This design was run with a modified .lib file in place of the original IHP SG13G2 PDK's. Gate delays, capacitances and power were changed (see the excerpt below), so these are not the results of the original IHP SG13G2. The PDK's .lef, .gds and wire RC files are unchanged.

<file path="config.mk">
export PLATFORM = ihp-sg13g2
export DESIGN_NAME = alu_unit
export DESIGN_NICKNAME = d
export VERILOG_FILES = /design/src/rtl/alu_unit.sv
export SDC_FILE = /design/constraint.sdc
export NUM_CORES = 1
export LEC_CHECK = 0
export BUFFER_PORTS_ARGS = -buffer_cell sg13g2_buf_2
export CAP_MARGIN = 40
export CELL_PAD_IN_SITES_DETAIL_PLACEMENT = 0
export CELL_PAD_IN_SITES_GLOBAL_PLACEMENT = 1
export CORE_AREA = 22 22 127 156
export CTS_CLUSTER_DIAMETER = 40
export DETAILED_ROUTE_END_ITERATION = 16
export DIE_AREA = 0 0 149 178
export GPL_TIMING_DRIVEN = 0
export LIB_FILES = /design/modified/sg13g2_stdcell_typ_1p20V_25C.lib
export PLACE_DENSITY = 0.9
export SYNTH_ARGS = -nofsm -noshare
export SYNTH_HDL_FRONTEND = slang
export SYNTH_SLANG_ARGS = --single-unit
</file>
<file path="constraint.sdc">
create_clock -name clk -period 6.4 [get_ports clk]
set_input_delay 0.64 -clock clk [delete_from_list [all_inputs] [get_ports clk]]
set_output_delay 0.64 -clock clk [all_outputs]
set_load 0.05 [all_outputs]
</file>
<file path="src/rtl/alu_unit.sv">
// Multi-cycle 12-bit ALU feeding the accumulator: single-cycle ops plus an iterative shift-add multiply.
// Optional multiplier is built only when ALU_MUL_EN is defined; otherwise opcode 011 reports unsupported.
module alu_unit #(
    parameter int N = 12
) (
    input  logic         clk,
    input  logic         rst,
    input  logic         start,
    input  logic [2:0]   op,
    input  logic [11:0]  in1,
    input  logic [N-1:0] in2,
    output logic [11:0]  alu_out,
    output logic         done,
    output logic         busy,
    output logic         z,
    output logic         ovf,
    output logic [1:0]   fsm_state
);

    // Handshake: start is sampled only in IDLE; done is a one-cycle strobe, busy covers the multiply.
    typedef enum logic [1:0] {
        S_IDLE = 2'd0,
        S_MUL  = 2'd1,
        S_DONE = 2'd2
    } state_t;

    state_t      state, state_nxt;
    logic [11:0] opb;
    logic [11:0] res;
    logic        res_ovf;
    logic [12:0] sum13;
    logic [11:0] out_nxt;
    logic        done_nxt, z_nxt, ovf_nxt;

    assign opb = in2[11:0];

    generate
        if (N > 12) begin : g_bus_hi
            logic unused_bus_hi;
            assign unused_bus_hi = ^in2[N-1:12];
        end
    endgenerate

`ifdef ALU_MUL_EN
    logic [23:0] mcand, mcand_nxt;
    logic [23:0] prod, prod_nxt, prod_acc;
    logic [11:0] mplr, mplr_nxt;
    logic [3:0]  cnt, cnt_nxt;
`endif

    always_comb begin
        res     = in1;
        res_ovf = 1'b0;
        sum13   = 13'd0;
        case (op)
            3'b000: res = opb;
            3'b001: begin
                sum13   = {1'b0, in1} + {1'b0, opb};
                res     = sum13[11:0];
                res_ovf = sum13[12];
            end
            3'b010: begin
                res     = in1 - opb;
                res_ovf = (in1 < opb);
            end
            // Reached only when no multiplier is built: flag the op as unsupported.
            3'b011: begin
                res     = in1;
                res_ovf = 1'b1;
            end
            3'b100: res = in1 & opb;
            3'b101: begin
                sum13   = {1'b0, in1} + 13'd1;
                res     = sum13[11:0];
                res_ovf = sum13[12];
            end
            3'b110: begin
                res     = in1 - 12'd1;
                res_ovf = (in1 == 12'd0);
            end
            default: begin
                res     = in1;
                res_ovf = 1'b0;
            end
        endcase
    end

    always_comb begin
        state_nxt = state;
        out_nxt   = alu_out;
        z_nxt     = z;
        ovf_nxt   = ovf;
        done_nxt  = 1'b0;
`ifdef ALU_MUL_EN
        mcand_nxt = mcand;
        mplr_nxt  = mplr;
        prod_nxt  = prod;
        cnt_nxt   = cnt;
        prod_acc  = prod + (mplr[0] ? mcand : 24'd0);
`endif
        case (state)
            S_IDLE: begin
                if (start) begin
`ifdef ALU_MUL_EN
                    if (op == 3'b011) begin
                        mcand_nxt = {12'd0, in1};
                        mplr_nxt  = opb;
                        prod_nxt  = 24'd0;
                        cnt_nxt   = 4'd0;
                        state_nxt = S_MUL;
                    end else begin
                        out_nxt   = res;
                        z_nxt     = (res == 12'd0);
                        ovf_nxt   = res_ovf;
                        done_nxt  = 1'b1;
                        state_nxt = S_DONE;
                    end
`else
                    out_nxt   = res;
                    z_nxt     = (res == 12'd0);
                    ovf_nxt   = res_ovf;
                    done_nxt  = 1'b1;
                    state_nxt = S_DONE;
`endif
                end
            end
            S_MUL: begin
`ifdef ALU_MUL_EN
                prod_nxt  = prod_acc;
                mcand_nxt = mcand << 1;
                mplr_nxt  = mplr >> 1;
                cnt_nxt   = cnt + 4'd1;
                // Fixed 12 iterations regardless of operand values.
                if (cnt == 4'd11) begin
                    out_nxt   = prod_acc[11:0];
                    z_nxt     = (prod_acc[11:0] == 12'd0);
                    ovf_nxt   = |prod_acc[23:12];
                    done_nxt  = 1'b1;
                    state_nxt = S_DONE;
                end
`else
                state_nxt = S_IDLE;
`endif
            end
            S_DONE:  state_nxt = S_IDLE;
            default: state_nxt = S_IDLE;
        endcase
    end

    always_ff @(posedge clk or posedge rst) begin
        if (rst) begin
            state   <= S_IDLE;
            alu_out <= 12'd0;
            done    <= 1'b0;
            z       <= 1'b1;
            ovf     <= 1'b0;
`ifdef ALU_MUL_EN
            mcand   <= 24'd0;
            mplr    <= 12'd0;
            prod    <= 24'd0;
            cnt     <= 4'd0;
`endif
        end else begin
            state   <= state_nxt;
            alu_out <= out_nxt;
            done    <= done_nxt;
            z       <= z_nxt;
            ovf     <= ovf_nxt;
`ifdef ALU_MUL_EN
            mcand   <= mcand_nxt;
            mplr    <= mplr_nxt;
            prod    <= prod_nxt;
            cnt     <= cnt_nxt;
`endif
        end
    end

    assign busy      = (state == S_MUL);
    assign fsm_state = state;

endmodule

</file>
<file path="ihp-sg13g2_excerpts/config.mk">
# From ihp-sg13g2/config.mk (excerpt)
# A value set with ?= is a default, which the design's own settings replace.
export DONT_USE_CELLS += \
sg13g2_lgcp_1 \
sg13g2_sighold \
sg13g2_slgcp_1 \
sg13g2_dfrbp_2
export IO_PLACER_V ?= Metal2
export IO_PLACER_H ?= Metal3
export CORE_MARGIN ?= 17.5
export PLACE_DENSITY ?= 0.65
export MIN_ROUTING_LAYER    ?= Metal2
export MAX_ROUTING_LAYER    ?= Metal5
</file>
<file path="ihp-sg13g2_excerpts/tech.lef">
# From ihp-sg13g2/lef/sg13g2_tech.lef (excerpt)
LAYER Metal1
  TYPE ROUTING ;
  DIRECTION HORIZONTAL ;
  PITCH 0.42 ;
  WIDTH 0.16 ;
END Metal1
LAYER Metal2
  TYPE ROUTING ;
  DIRECTION VERTICAL ;
  PITCH 0.48 ;
  WIDTH 0.20 ;
END Metal2
LAYER Metal3
  TYPE ROUTING ;
  DIRECTION HORIZONTAL ;
  PITCH 0.42 ;
  WIDTH 0.20 ;
END Metal3
LAYER Metal4
  TYPE ROUTING ;
  DIRECTION VERTICAL ;
  PITCH 0.48 ;
  WIDTH 0.20 ;
END Metal4
LAYER Metal5
  TYPE ROUTING ;
  DIRECTION HORIZONTAL ;
  PITCH 0.42 ;
  WIDTH 0.20 ;
END Metal5
# From ihp-sg13g2/lef/sg13g2_stdcell.lef (excerpt)
SITE CoreSite
  CLASS CORE ;
  SIZE 0.48 BY 3.78 ;
END CoreSite
</file>
<file path="ihp-sg13g2_excerpts/setRC.tcl">
# From ihp-sg13g2/setRC.tcl (excerpt)
# kohm/um and pF/um, for estimates until the routed wires are extracted.
set_layer_rc -layer Metal2 -resistance 2.53519E-03 -capacitance 1.69121E-04
set_layer_rc -layer Metal3 -resistance 1.54329E-03 -capacitance 1.82832E-04
set_layer_rc -layer Metal4 -resistance 6.31424E-04 -capacitance 1.66454E-04
set_layer_rc -layer Metal5 -resistance 6.84051E-04 -capacitance 8.57431E-05
set_wire_rc -signal -resistance 2.07259E-03 -capacitance 1.73072E-04
set_wire_rc -clock -resistance 2.48603E-03 -capacitance 1.44812E-04
</file>
<file path="ihp-sg13g2_excerpts/modified/cells.lib">
/* modified .lib: these are not the original PDK's values */
/* Excerpt of the modified library that the flow read. It holds, for a selection of cell families,
   the type with the most total area after synthesis of the first run. Some cells of the worst setup
   path after synthesis of the first run are included. Delay tables are given for some arcs of that
   path, cut to the rows and columns near its slews and loads. Where several tables fit an arc's
   edges, the slowest sets its delay; tables that set no delay on this path are left out. The other
   tables are samples, cut to their first index points. Everything else is left out. */
/* /design/modified/sg13g2_stdcell_typ_1p20V_25C.lib (modified) */
library (sg13g2_stdcell_typ_1p20V_25C) {
  delay_model : table_lookup;
  capacitive_load_unit (1,pf);
  leakage_power_unit : "1pW";
  time_unit : "1ns";
  voltage_unit : "1V";
  input_threshold_pct_fall : 50;
  input_threshold_pct_rise : 50;
  nom_voltage : 1.2;
  output_threshold_pct_fall : 50;
  output_threshold_pct_rise : 50;
  slew_lower_threshold_pct_fall : 20;
  slew_lower_threshold_pct_rise : 20;
  slew_upper_threshold_pct_fall : 80;
  slew_upper_threshold_pct_rise : 80;
  power_lut_template (POWER_7x7ds1) {
    variable_1 : input_transition_time;
    variable_2 : total_output_net_capacitance;
  }
  lu_table_template (TIMING_DELAY_7x7ds1) {
    variable_1 : input_net_transition;
    variable_2 : total_output_net_capacitance;
  }
  power_lut_template (passive_POWER_7x1ds1) {
    variable_1 : input_transition_time;
  }
  cell (sg13g2_a221oi_1) {
    area : 14.5152;
    cell_leakage_power : 203.634;
    pin (Y) {
      direction : "output";
      function : "!((A1*A2)+(B1*B2)+C1)";
      internal_power () {
        related_pin : "C1";
        rise_power (POWER_7x7ds1) {
          index_1 ("0.0186, 0.0966");
          index_2 ("0.001, 0.0234, 0.039");
          values ( \
            "0.004477, 0.00485237, 0.00485362", \
            "0.00430488, 0.00456528, 0.00460683" \
          );
        }
      }
    }
    pin (A1) {
      direction : "input";
      capacitance : 0.00231391;
    }
    pin (A2) {
      direction : "input";
      capacitance : 0.00234193;
    }
    pin (B1) {
      direction : "input";
      capacitance : 0.00228113;
    }
    pin (B2) {
      direction : "input";
      capacitance : 0.00235606;
    }
    pin (C1) {
      direction : "input";
      capacitance : 0.0022276;
    }
  }
  cell (sg13g2_a22oi_1) {
    area : 10.8486;
    pin (Y) {
      direction : "output";
      function : "!((A1*A2)+(B1*B2))";
      timing () {
        related_pin : "B1";
        timing_sense : negative_unate;
        timing_type : combinational;
        when : "(A1 * !A2)";
        cell_fall (TIMING_DELAY_7x7ds1) {
          index_1 ("0.0966, 0.174, 0.3294, 0.6408");
          index_2 ("0.001, 0.0234");
          values ( \
            "0.0813424, 0.212219", \
            "0.100937, 0.251695", \
            "0.127441, 0.316381", \
            "0.161479, 0.417086" \
          );
        }
      }
    }
    pin (A1) {
      direction : "input";
      capacitance : 0.00242082;
    }
    pin (A2) {
      direction : "input";
      capacitance : 0.00241464;
    }
    pin (B1) {
      direction : "input";
      capacitance : 0.00236954;
    }
    pin (B2) {
      direction : "input";
      capacitance : 0.002352;
    }
  }
  cell (sg13g2_and2_1) {
    area : 9.072;
    cell_leakage_power : 352.282;
    pin (X) {
      direction : "output";
      function : "(A*B)";
    }
    pin (A) {
      direction : "input";
      capacitance : 0.00216118;
    }
    pin (B) {
      direction : "input";
      capacitance : 0.0021557;
    }
  }
  cell (sg13g2_and4_1) {
    area : 14.5152;
    pin (X) {
      direction : "output";
      function : "(A*B*C*D)";
      timing () {
        related_pin : "A";
        timing_sense : positive_unate;
        timing_type : combinational;
        cell_rise (TIMING_DELAY_7x7ds1) {
          index_1 ("0.0186, 0.0966");
          index_2 ("0.001, 0.0234");
          values ( \
            "0.174088, 0.300874", \
            "0.220106, 0.347942" \
          );
        }
      }
    }
    pin (A) {
      direction : "input";
      capacitance : 0.0020143;
    }
    pin (B) {
      direction : "input";
      capacitance : 0.00212142;
    }
    pin (C) {
      direction : "input";
      capacitance : 0.00211751;
    }
    pin (D) {
      direction : "input";
      capacitance : 0.00212428;
    }
  }
  cell (sg13g2_buf_2) {
    area : 9.072;
    pin (X) {
      direction : "output";
      function : "A";
      timing () {
        related_pin : "A";
        timing_sense : positive_unate;
        timing_type : combinational;
        cell_rise (TIMING_DELAY_7x7ds1) {
          index_1 ("0.0186, 0.0966");
          index_2 ("0.001, 0.0468");
          values ( \
            "0.0740102, 0.166587", \
            "0.123431, 0.217434" \
          );
        }
      }
    }
    pin (A) {
      direction : "input";
      capacitance : 0.00222637;
    }
  }
  cell (sg13g2_buf_8) {
    area : 23.5872;
    cell_leakage_power : 1267.62;
    pin (X) {
      direction : "output";
      function : "A";
    }
    pin (A) {
      direction : "input";
      capacitance : 0.00728091;
    }
  }
  cell (sg13g2_dfrbpq_1) {
    area : 48.9888;
    cell_leakage_power : 709.617;
    pin (Q) {
      direction : "output";
      function : "IQ";
      timing () {
        related_pin : "CLK";
        timing_sense : non_unate;
        timing_type : rising_edge;
        cell_rise (TIMING_DELAY_7x7ds1) {
          index_1 ("0.0186, 0.0966");
          index_2 ("0.001, 0.0234, 0.039");
          values ( \
            "0.250099, 0.35449, 0.423795", \
            "0.310213, 0.415523, 0.485014" \
          );
        }
      }
    }
    pin (CLK) {
      direction : "input";
      capacitance : 0.00185569;
      internal_power () {
        rise_power (passive_POWER_7x1ds1) {
          index_1 ("0.0186, 0.0966, 0.174");
          values ( \
            "0.0150236, 0.0144983, 0.0145342" \
          );
        }
      }
    }
    pin (D) {
      direction : "input";
      capacitance : 0.000951145;
    }
    pin (RESET_B) {
      direction : "input";
      capacitance : 0.00340806;
    }
    ff (IQ,IQN) {
      clear : "RESET_B'";
      clocked_on : "CLK";
      next_state : "D";
    }
  }
  cell (sg13g2_inv_1) {
    area : 5.4432;
    cell_leakage_power : 110.256;
    pin (Y) {
      direction : "output";
      function : "!(A)";
      timing () {
        related_pin : "A";
        timing_sense : negative_unate;
        timing_type : combinational;
        cell_rise (TIMING_DELAY_7x7ds1) {
          index_1 ("0.0186, 0.0966, 0.174");
          index_2 ("0.001, 0.0234, 0.039");
          values ( \
            "0.0199478, 0.08235, 0.124293", \
            "0.0386384, 0.123558, 0.167172", \
            "0.0479755, 0.156199, 0.2049" \
          );
        }
      }
    }
    pin (A) {
      direction : "input";
      capacitance : 0.0025807;
    }
  }
  cell (sg13g2_mux2_1) {
    area : 18.144;
    cell_leakage_power : 448.337;
    pin (X) {
      direction : "output";
      function : "(!S*A0)+(S*A1)";
      timing () {
        related_pin : "S";
        timing_sense : negative_unate;
        timing_type : combinational;
        when : "(A0 * !A1)";
        cell_fall (TIMING_DELAY_7x7ds1) {
          index_1 ("0.0966, 0.174, 0.3294");
          index_2 ("0.001, 0.0234");
          values ( \
            "0.233909, 0.323676", \
            "0.262842, 0.352448", \
            "0.304344, 0.394078" \
          );
        }
      }
    }
    pin (A0) {
      direction : "input";
      capacitance : 0.00258591;
    }
    pin (A1) {
      direction : "input";
      capacitance : 0.00268269;
    }
    pin (S) {
      direction : "input";
      capacitance : 0.00469679;
    }
  }
  cell (sg13g2_nand2_1) {
    area : 7.2576;
    cell_leakage_power : 140.555;
    pin (Y) {
      direction : "output";
      function : "!(A*B)";
    }
    pin (A) {
      direction : "input";
      capacitance : 0.00268391;
    }
    pin (B) {
      direction : "input";
      capacitance : 0.00276965;
    }
  }
  cell (sg13g2_nand4_1) {
    area : 10.8864;
    pin (Y) {
      direction : "output";
      function : "!(A*B*C*D)";
      timing () {
        related_pin : "C";
        timing_sense : negative_unate;
        timing_type : combinational;
        cell_fall (TIMING_DELAY_7x7ds1) {
          index_1 ("0.0186, 0.0966");
          index_2 ("0.001, 0.0234");
          values ( \
            "0.0974033, 0.31625", \
            "0.128953, 0.353135" \
          );
        }
      }
    }
    pin (A) {
      direction : "input";
      capacitance : 0.00267006;
    }
    pin (B) {
      direction : "input";
      capacitance : 0.00279962;
    }
    pin (C) {
      direction : "input";
      capacitance : 0.00281704;
    }
    pin (D) {
      direction : "input";
      capacitance : 0.00278939;
    }
  }
  cell (sg13g2_nor2_1) {
    area : 7.2576;
    cell_leakage_power : 106.971;
    pin (Y) {
      direction : "output";
      function : "!(A+B)";
    }
    pin (A) {
      direction : "input";
      capacitance : 0.00270621;
    }
    pin (B) {
      direction : "input";
      capacitance : 0.00259796;
    }
  }
  cell (sg13g2_nor4_1) {
    area : 10.8864;
    pin (Y) {
      direction : "output";
      function : "!(A+B+C+D)";
      timing () {
        related_pin : "C";
        timing_sense : negative_unate;
        timing_type : combinational;
        cell_rise (TIMING_DELAY_7x7ds1) {
          index_1 ("0.0966, 0.174");
          index_2 ("0.001, 0.0234, 0.039");
          values ( \
            "0.190859, 0.612908, 0.901704", \
            "0.217519, 0.651343, 0.940364" \
          );
        }
      }
    }
    pin (A) {
      direction : "input";
      capacitance : 0.00265821;
    }
    pin (B) {
      direction : "input";
      capacitance : 0.00267267;
    }
    pin (C) {
      direction : "input";
      capacitance : 0.00264537;
    }
    pin (D) {
      direction : "input";
      capacitance : 0.00252101;
    }
  }
  cell (sg13g2_o21ai_1) {
    area : 9.072;
    cell_leakage_power : 181.095;
    pin (Y) {
      direction : "output";
      function : "!((A1+A2)*B1)";
      timing () {
        related_pin : "A1";
        timing_sense : negative_unate;
        timing_type : combinational;
        cell_rise (TIMING_DELAY_7x7ds1) {
          index_1 ("0.0186, 0.0966");
          index_2 ("0.001, 0.0234, 0.039");
          values ( \
            "0.0748625, 0.250462, 0.370702", \
            "0.10679, 0.286756, 0.407313" \
          );
        }
      }
      internal_power () {
        related_pin : "B1";
        rise_power (POWER_7x7ds1) {
          index_1 ("0.0186, 0.0966, 0.174");
          index_2 ("0.001, 0.0234");
          values ( \
            "0.00234755, 0.00305944", \
            "0.00213496, 0.00273227", \
            "0.00234049, 0.00253175" \
          );
        }
      }
    }
    pin (A1) {
      direction : "input";
      capacitance : 0.00246123;
    }
    pin (A2) {
      direction : "input";
      capacitance : 0.00243864;
    }
    pin (B1) {
      direction : "input";
      capacitance : 0.00234303;
    }
  }
  cell (sg13g2_or4_1) {
    area : 14.5152;
    cell_leakage_power : 165.065;
    pin (X) {
      direction : "output";
      function : "(A+B+C+D)";
      timing () {
        related_pin : "A";
        timing_sense : positive_unate;
        timing_type : combinational;
        cell_rise (TIMING_DELAY_7x7ds1) {
          index_1 ("0.0186, 0.0966, 0.174");
          index_2 ("0.001, 0.0234");
          values ( \
            "0.075656, 0.153654", \
            "0.123906, 0.201732", \
            "0.157247, 0.236457" \
          );
        }
      }
    }
    pin (A) {
      direction : "input";
      capacitance : 0.00238082;
    }
    pin (B) {
      direction : "input";
      capacitance : 0.00229738;
    }
    pin (C) {
      direction : "input";
      capacitance : 0.00226724;
    }
    pin (D) {
      direction : "input";
      capacitance : 0.00219171;
    }
  }
  cell (sg13g2_tielo) {
    area : 7.2576;
    cell_leakage_power : 131.315;
    pin (L_LO) {
      direction : "output";
      function : "0";
    }
  }
  cell (sg13g2_xnor2_1) {
    area : 14.5152;
    cell_leakage_power : 527.819;
    pin (Y) {
      direction : "output";
      function : "!(A^B)";
      timing () {
        related_pin : "A";
        timing_sense : non_unate;
        timing_type : combinational;
        cell_rise (TIMING_DELAY_7x7ds1) {
          index_1 ("0.0186, 0.0966, 0.174");
          index_2 ("0.001, 0.0234");
          values ( \
            "0.0592917, 0.203192", \
            "0.0893122, 0.238255", \
            "0.107961, 0.26854" \
          );
        }
      }
    }
    pin (A) {
      direction : "input";
      capacitance : 0.00511583;
    }
    pin (B) {
      direction : "input";
      capacitance : 0.00463036;
    }
  }
}
</file>
(results with the modified .lib)
Use of the excerpt's cells after synthesis of the first run
{"lib_cell": "dfrbpq_1", "n": 16, "area_um2": 783.8}
{"lib_cell": "o21ai_1", "n": 47, "area_um2": 426.4}
{"lib_cell": "a221oi_1", "n": 27, "area_um2": 391.9}
{"lib_cell": "mux2_1", "n": 17, "area_um2": 308.4}
{"lib_cell": "nor2_1", "n": 40, "area_um2": 290.3}
{"lib_cell": "buf_8", "n": 12, "area_um2": 283.0}
{"lib_cell": "nand2_1", "n": 38, "area_um2": 275.8}
{"lib_cell": "nand4_1", "n": 17, "area_um2": 185.1}
{"lib_cell": "buf_2", "n": 17, "area_um2": 154.2}
{"lib_cell": "a22oi_1", "n": 14, "area_um2": 151.9}
{"lib_cell": "xnor2_1", "n": 10, "area_um2": 145.2}
{"lib_cell": "inv_1", "n": 25, "area_um2": 136.1}
{"lib_cell": "or4_1", "n": 7, "area_um2": 101.6}
{"lib_cell": "and2_1", "n": 11, "area_um2": 99.8}
{"lib_cell": "nor4_1", "n": 6, "area_um2": 65.3}
{"lib_cell": "and4_1", "n": 4, "area_um2": 58.1}
{"lib_cell": "tielo", "n": 1, "area_um2": 7.3}
{"lib_cell": "other types (20)", "n": 195, "area_um2": 2046.6}
{"lib_cell": "total", "n": 504, "area_um2": 5910.8}

Worst setup path after synthesis of the first run, arc by arc
Ideal clock, no wire load.
{"block": "synth_path_start", "kind": "input port to flip-flop", "input_arrival_ns": 0.6400}
{"lib_cell": "buf_2", "arc": "A to X", "edge_in_out": "rise to rise", "in_slew_ns": 0.0000, "fanout": 7, "load_cap_pF": 0.0223, "arc_delay_ns": 0.1051, "t_out_ns": 0.7451}
{"lib_cell": "and4_1", "arc": "A to X", "edge_in_out": "rise to rise", "in_slew_ns": 0.0738, "fanout": 1, "load_cap_pF": 0.0023, "arc_delay_ns": 0.2138, "t_out_ns": 0.9590}
{"lib_cell": "buf_2", "arc": "A to X", "edge_in_out": "rise to rise", "in_slew_ns": 0.0559, "fanout": 7, "load_cap_pF": 0.0196, "arc_delay_ns": 0.1355, "t_out_ns": 1.0945}
{"lib_cell": "nand4_1", "arc": "C to Y", "edge_in_out": "rise to fall", "in_slew_ns": 0.0690, "fanout": 5, "load_cap_pF": 0.0118, "arc_delay_ns": 0.2254, "t_out_ns": 1.3199}
{"lib_cell": "nor3_1", "arc": "C to Y", "edge_in_out": "fall to rise", "in_slew_ns": 0.2064, "fanout": 1, "load_cap_pF": 0.0047, "arc_delay_ns": 0.2184, "t_out_ns": 1.5382}
{"lib_cell": "mux2_1", "arc": "S to X", "edge_in_out": "rise to fall", "in_slew_ns": 0.1976, "fanout": 1, "load_cap_pF": 0.0023, "arc_delay_ns": 0.2743, "t_out_ns": 1.8125}
{"lib_cell": "a221oi_1", "arc": "B1 to Y", "edge_in_out": "fall to rise", "in_slew_ns": 0.0496, "fanout": 1, "load_cap_pF": 0.0029, "arc_delay_ns": 0.1538, "t_out_ns": 1.9664}
{"lib_cell": "nand4_1", "arc": "B to Y", "edge_in_out": "rise to fall", "in_slew_ns": 0.1363, "fanout": 2, "load_cap_pF": 0.0048, "arc_delay_ns": 0.1707, "t_out_ns": 2.1371}
{"lib_cell": "nor4_1", "arc": "C to Y", "edge_in_out": "fall to rise", "in_slew_ns": 0.1261, "fanout": 1, "load_cap_pF": 0.0025, "arc_delay_ns": 0.2291, "t_out_ns": 2.3662}
{"lib_cell": "a22oi_1", "arc": "B1 to Y", "edge_in_out": "rise to fall", "in_slew_ns": 0.1807, "fanout": 1, "load_cap_pF": 0.0010, "arc_delay_ns": 0.1018, "t_out_ns": 2.4680}
{"block": "synth_path_end", "arrival_ns": 2.4680, "t_required_ns": 6.1753, "setup_slack_ns": 3.7073}

(results with the modified .lib)
==> results.sh, run 1 <==
export IMPL_status="complete, no violations"
export IMPL_fin_nets=605
export IMPL_cp_required_ns=6.41
export IMPL_slew_violations=0
export IMPL_yosys_warnings=1
export IMPL_core_area_mm2=0.0138
export IMPL_endpoint="z"
export IMPL_critPathKind="in -> reg"
export IMPL_hold_viol_final=0
export IMPL_ys_flop_type="dfrbpq_1"
export IMPL_cts_tree="done"
export IMPL_wl_per_cell_um=28.9
export IMPL_reg2reg_depth=10
export IMPL_crit_buf_inv=2
export IMPL_antenna_found_initial=0
export IMPL_io_buffers=25
export IMPL_fin_setup_tns_ns=0
export IMPL_p_per_area_mw_per_mm2=72.8
export IMPL_rsz0062_at_grt="false"
export IMPL_n_antenna_cell=0
export IMPL_skew_ns=0.00508
export IMPL_synth_cell_types=37
export IMPL_syn_avg_cell_area_um2=11.7
export IMPL_slowest_delay_ns=0.47
export IMPL_ctsLongestPathBuffers=2
export IMPL_grt_pass1_vias=3832
export IMPL_die_h_um=178
export IMPL_critical_path_startpoint="in2[1]"
export IMPL_drv_cap=0
export IMPL_drt_iter0_drc=356
export IMPL_postCtsSetupBuffers=0
export IMPL_viasPerCell=7.10
export IMPL_drt_total_wl_um=16600
export IMPL_dieWidth_um=149
export IMPL_grt_pass1_wl_um=25700
export IMPL_finalWorstSetupSlack_ns=3.02
export IMPL_netlist_instances=504
export IMPL_initial_utilization=0.427
export IMPL_dp_hpwl_um=13700
export IMPL_cp_arrival_ns=3.39
export IMPL_path_max_fanout=8
export IMPL_min_period_ns=3.38
export IMPL_seq_area_frac_synth=0.133
export IMPL_clk_pin_slew_worst_paths_ns=0.04
export IMPL_ys_top_cells_by_area="dfrbpq_1, o21ai_1, a221oi_1"
export IMPL_p_leak_nw=1050
export IMPL_end_kind="flip-flop"
export IMPL_n_tap_cell=0
export IMPL_max_freq_mhz=296
export IMPL_ir_worst_vdd_v=0.000726
export IMPL_first_pass_iters=4
export IMPL_ant_nets=0
export IMPL_clock_sinks=16
export IMPL_path_common_cell="nor4_1"
export IMPL_synth_seq_cells=16
export IMPL_synth_top_cell_area_share=0.133
export IMPL_dr_wl_metal4_um=1570
export IMPL_ios=48
export IMPL_cts_resized=0
export IMPL_track_usage=0.0852
export IMPL_drive_gt1_frac=0.129
export IMPL_final_setup_viol_count=0
export IMPL_drv_fanout=0
export IMPL_metal2Wirelength_um=8290
export IMPL_num_rows=35
export IMPL_worstMarginPinSlew_ns=0.467
export IMPL_path_cells="buf_16, buf_1, and3_1, a221oi_1, nor2b_1, nor4_1, or4_1, nor4_2, nand4_1, nor4_1, a22oi_1"
export IMPL_gp_congestion=0.503
export IMPL_syn2layout_area_growth_pct=9.85
export IMPL_r2r_end="z"
export IMPL_cts_htree_levels=2
export IMPL_dieArea_mm2=0.0265
export IMPL_final_common_cell="buf_1"
export IMPL_hp_class="reg -> reg"
export IMPL_wl_metal3_um=6710
export IMPL_cts_made_buffers=5
export IMPL_cts_root_buffer="buf_4"
export IMPL_path_depth=11
export IMPL_grt_max_degree=9
export IMPL_pre_cts_ws_ns=2.83
export IMPL_final_cell_mix="buf_1, o21ai_1, buf_2"
export IMPL_yosysTopAreaCell="dfrbpq_1"
export IMPL_r2r_slack_ns=3.93
export IMPL_crit_family="simple AND/OR/NAND/NOR gates"
export IMPL_regToRegStartpoint="fsm_state[1]"
export IMPL_gr_total_overflow=0
export IMPL_hold_buffers=0
export IMPL_finalCritPeriodShare=0.528
export IMPL_synth_area_mm2=0.00591
export IMPL_cp_slowest_cell="nor2b_1"
export IMPL_vias=4066
export IMPL_clock_latency_ns=0.24
export IMPL_start_kind="input port"
export IMPL_slew_headroom=0.814
export IMPL_drc=0
-- worst min path at each step --
stage                            from          end  slack [ns]  cells past startpoint
final                      alu_out[7]   alu_out[7]        0.43                      2
after global routing      alu_out[11]  alu_out[11]        0.46                      2
after CTS                  alu_out[7]   alu_out[7]        0.43                      2
after detailed placement   alu_out[7]   alu_out[7]        0.41                      2
after global placement     alu_out[5]   alu_out[5]        0.41                      2
after floorplan                     z            z        0.61                      2
-- registers in the layout, summed over array words and instances, names as in the netlist --
name and flops:
z 1, done 1, alu_out 12, ovf 1
fsm_state 1
-- cell usage after synthesis (14+ instances only) --
cell type  count
o21ai_1       47
nor2_1        40
nand2_1       38
a21oi_1       31
a221oi_1      27
inv_1         25
nand3_1       23
a21o_1        20
buf_1         20
nor2b_1       18
nor3_1        18
buf_2         17
mux2_1        17
nand4_1       17
dfrbpq_1      16
nand2b_1      16
a22oi_1       14
-- report_power, final --
group	switching, mW	total [mW]	internal [mW]
logic	0.112	0.204	0.0916
clock network	0.0182	0.0540	0.0349
registers	0.00511	0.215	0.210
-- cells by family (layout without fill, tap and decap cells) --
| group | Yosys count | count (layout) | share of synthesized area |
|---|---|---|---|
| AND/OR/NAND/NOR | 236 | 236 | 0.376 |
| multiplexers | 17 | 17 | 0.0522 |
| AO/OA/AOI/OAI | 140 | 140 | 0.257 |
| XOR/XNOR | 13 | 13 | 0.0319 |
| flip-flops | 16 | 16 | 0.133 |
| buffers and inverters | 81 | 149 | 0.149 |
| other | 1 | 2 | 0.00123 |
-- routing by layer --
metal,GRT usage,share of wire,up-vias
Metal2,0.232,0.50,1874
Metal1,-,-,1959
Metal3,0.117,0.40,233
Metal5,0,0,-
Metal4,0.00740,0.095,0
-- final cells by class --
type,count,area (µm²)
plain buffers,56,746
clock buffers,5,72.6
fillers,903,7350
inverters,25,136
multi-input cells,406,4240
flip-flops and latches,16,784
tie cells,2,14.5
repair buffers,63,503
-- metrics by stage --
step	area (µm²)	std cells	total power, mW	hold slack (ns)	utilization
final	6490	573	0.473	0.431	0.469
after global routing	6490	573	0.494	0.461	0.469
after CTS	6490	573	0.471	0.434	0.469
after detailed placement	6420	568	0.419	0.414	0.464
after global placement	6150	530	0.408	0.407	0.444
after floorplan	5920	505	0.362	0.608	-
-- tightest hold or removal path, stage by stage, from the launching register on --
cell      delay, ns
dfrbpq_1       0.29
nand2_1        0.05
o21ai_1        0.04
No activity file was read; power rests on OpenSTA's default activity.
==> run 2: changes to the inputs <==
==> config.mk (replaced) <==
export PLATFORM = ihp-sg13g2
export DESIGN_NAME = alu_unit
export DESIGN_NICKNAME = d
export VERILOG_FILES = /design/src/rtl/alu_unit.sv
export SDC_FILE = /design/constraint.sdc
export NUM_CORES = 1
export LEC_CHECK = 0
export ABC_AREA = 1
export BUFFER_PORTS_ARGS = -buffer_cell sg13g2_buf_2
export CAP_MARGIN = 40
export CELL_PAD_IN_SITES_DETAIL_PLACEMENT = 0
export CELL_PAD_IN_SITES_GLOBAL_PLACEMENT = 1
export CORE_AREA = 22 22 113 138
export CTS_CLUSTER_DIAMETER = 40
export DETAILED_ROUTE_END_ITERATION = 16
export DIE_AREA = 0 0 135 160
export GPL_TIMING_DRIVEN = 0
export LIB_FILES = /design/modified/sg13g2_stdcell_typ_1p20V_25C.lib
export PLACE_DENSITY = 0.91
export SYNTH_ARGS = -nofsm -noshare
export SYNTH_HDL_FRONTEND = slang
export SYNTH_SLANG_ARGS = --single-unit
==> constraint.sdc (replaced) <==
create_clock -name clk -period 3.2 [get_ports clk]
set_input_delay 0.32 -clock clk [delete_from_list [all_inputs] [get_ports clk]]
set_output_delay 0.32 -clock clk [all_outputs]
set_load 0.05 [all_outputs]
(results with the modified .lib)
==> run 2 against run 1 <==
- sequential share of layout area increased by 4.7 points
- critical path type unchanged
- largest cell class unchanged
- register-to-register slack got worse by 2.4 ns
- count of clock-buffer cells in the layout unchanged
- combinational power increased by 34%
- global-route usage decreased by 2.4 points
- critical path depth increased by 9
- total power increased by 70%
- synthesized cell count decreased by 19%
- first-iteration DRC count decreased by 52%
- die area decreased by 19%
- core utilization decreased by 1.6 points
==> results.sh, run 2 <==
export IMPL_regToRegStartpoint="fsm_state[1]"
export IMPL_start_kind="input port"
export IMPL_wl_per_cell_um=20.5
export IMPL_min_from="start"
export IMPL_r2r_end="z"
export IMPL_synth_top_cell_area_share=0.188
export IMPL_p_per_area_mw_per_mm2=172
export IMPL_drive_gt1_frac=0.181
export IMPL_synth_cell_types=29
export IMPL_rsz0062_at_grt="false"
export IMPL_clk_pin_slew_worst_paths_ns=0.04
export IMPL_final_setup_viol_count=0
export IMPL_seqPwrFrac=0.531
export IMPL_hold_buffers=0
export IMPL_drt_total_wl_um=9420
export IMPL_hp_class="in -> reg"
export IMPL_p_int_mw=0.597
export IMPL_grt_pass1_wl_um=15000
export IMPL_first_pass_iters=4
export IMPL_holdWs_ns=0.407
export IMPL_r2r_slack_ns=1.50
export IMPL_dieArea_mm2=0.0216
export IMPL_grt_pass1_vias=2510
export IMPL_slew_violations=0
export IMPL_skew_ns=0.00341
export IMPL_final_cell_mix="nand2_1, inv_1, nand3_1"
export IMPL_syn_avg_cell_area_um2=10.3
export IMPL_p_clk_frac=0.128
export IMPL_slew_headroom=0.876
export IMPL_final_util=0.453
export IMPL_multi_input_area_mm2=0.00278
export IMPL_fin_setup_tns_ns=0
export IMPL_min_to="alu_out[11]"
export IMPL_drv_cap=0
export IMPL_gr_total_overflow=0
export IMPL_synth_area_mm2=0.00417
export IMPL_dieWidth_um=135
export IMPL_yosys_warnings=1
export IMPL_power_frac_comb=0.341
export IMPL_cts_tree="done"
export IMPL_postCtsSetupBuffers=0
export IMPL_finalCritPeriodShare=0.849
export IMPL_seq_area_frac_synth=0.188
export IMPL_ir_worst_vdd_v=0.00218
export IMPL_path_cells="buf_2, buf_4, buf_1, nand3_1, buf_2, buf_1, a21oi_1, nand2b_1, a221oi_1, nand3_1, nor3_1, nand2_1, nor2_1, nand2_1, nor2_1, nand3_1, inv_1, nand2_1, o21ai_1, nand2_1"
export IMPL_wl_metal3_um=3780
export IMPL_ys_flop_type="dfrbpq_1"
export IMPL_min_period_ns=2.72
export IMPL_p_sw_mw=0.206
export IMPL_placed_cell_area_mm2=0.00459
export IMPL_p_leak_nw=789
export IMPL_ys_top_cells_by_area="dfrbpq_1, nand2_1, nand3_1"
export IMPL_io_buffers=39
export IMPL_p_sw_frac=0.256
export IMPL_synth_seq_cells=16
export IMPL_netlist_instances=406
export IMPL_n_antenna_cell=0
export IMPL_syn2layout_area_growth_pct=11.8
export IMPL_dr_wl_metal4_um=648
export IMPL_fin_area_mm2=0.00466
export IMPL_top_register="alu_out"
export IMPL_ctsLongestPathBuffers=2
export IMPL_clock_latency_ns=0.24
export IMPL_initial_utilization=0.405
export IMPL_antenna_found_initial=0
export IMPL_reg2reg_depth=10
export IMPL_path_max_fanout=8
export IMPL_ant_nets=0
export IMPL_cts_resized=0
export IMPL_cp_arrival_ns=2.77
export IMPL_drc=0
export IMPL_drv_fanout=0
export IMPL_regArea_um2=784
export IMPL_cp_required_ns=3.25
export IMPL_core_area_mm2=0.0103
export IMPL_status="complete, no violations"
export IMPL_clock_sinks=16
export IMPL_cts_htree_levels=2
export IMPL_end_kind="flip-flop"
export IMPL_cp_slowest_cell="buf_1"
export IMPL_fin_nets=491
export IMPL_yosysMostFrequentCell="nand2_1"
export IMPL_num_rows=30
export IMPL_cts_root_buffer="buf_4"
export IMPL_hold_depth=4
export IMPL_track_usage=0.0610
export IMPL_final_common_cell="nand2_1"
export IMPL_slowest_delay_ns=0.23
export IMPL_path_common_cell="nand2_1"
export IMPL_hold_viol_final=0
export IMPL_critPathKind="in -> reg"
export IMPL_vias=2643
export IMPL_drt_iter0_drc=171
export IMPL_worstMarginPinSlew_ns=0.310
export IMPL_largest_reg_flops=12
export IMPL_nFillCells=695
export IMPL_ios=48
export IMPL_die_h_um=160
export IMPL_dp_hpwl_um=8060
export IMPL_yosysTopAreaCell="dfrbpq_1"
export IMPL_max_freq_mhz=368
export IMPL_metal2Wirelength_um=5000
export IMPL_grt_max_degree=9
export IMPL_yosys_top_cells_count="nand2_1, inv_1, nand3_1"
export IMPL_n_tap_cell=0
export IMPL_cts_made_buffers=5
export IMPL_viasPerCell=5.76
export IMPL_gp_congestion=0.499
run 2: worst max-delay path: cells and delay by family:
kind	cells	cell delay, ns
AOI/OAI and AO/OA	3	0.34
buffers and inverters	6	0.81
and+or+nand+nor	11	1.27
run 2: routing by layer:
metal | share of wire | vias up | global-route usage
Metal5 | 0 | - | 0
Metal4 | 0.069 | 0 | 0.00236
Metal3 | 0.40 | 79 | 0.0859
Metal2 | 0.53 | 1145 | 0.165
Metal1 | - | 1419 | -
run 2: cells by family (layout without fill, tap and decap cells):
group,count (synthesis),after routing,share of synthesized area
other cells,1,2,0.00174
buf+inv,86,138,0.143
mux,4,4,0.0174
simple gates,208,208,0.420
flops,16,16,0.188
compound gates,77,77,0.181
xor+xnor,14,14,0.0487
run 2: final cells by class:
class,instances,area share
Clock buffer,5,0.0156
Tie cell,2,0.00311
Buffer,12,0.0393
Inverter,74,0.0888
Multi-Input combinational cell,303,0.597
Sequential cell,16,0.168
Timing Repair Buffer,47,0.0884
run 2: per-stage QoR:
step	setup slack [ns]	power, mW	cells
final	0.484	0.804	459
after CTS	0.468	0.807	459
after global routing	0.172	0.842	459
after detailed placement	0.221	0.707	454
after global placement	0.462	0.699	446
after floorplan	1.06	0.625	407
run 2: how the worst max path moves through the flow:
stage	cells past startpoint	start	slack, ns	end
floorplan	21	in1[1]	1.06	alu_out[11]
CTS	20	op[2]	0.47	z
global route	20	op[2]	0.17	z
global placement	18	op[2]	0.46	z
detailed placement	20	op[2]	0.22	z
finish	20	op[2]	0.48	z
run 2: power by group through the flow:
stage / Sequential, mW / Clock (mW) / Combinational, mW
4_1_cts: 0.428 / 0.103 / 0.276
3_3_place_gp: 0.430 / 0 / 0.269
6_report: 0.427 / 0.103 / 0.274
2_1_floorplan: 0.483 / 0 / 0.141
5_1_grt: 0.430 / 0.111 / 0.301
3_5_place_dp: 0.432 / 0 / 0.275
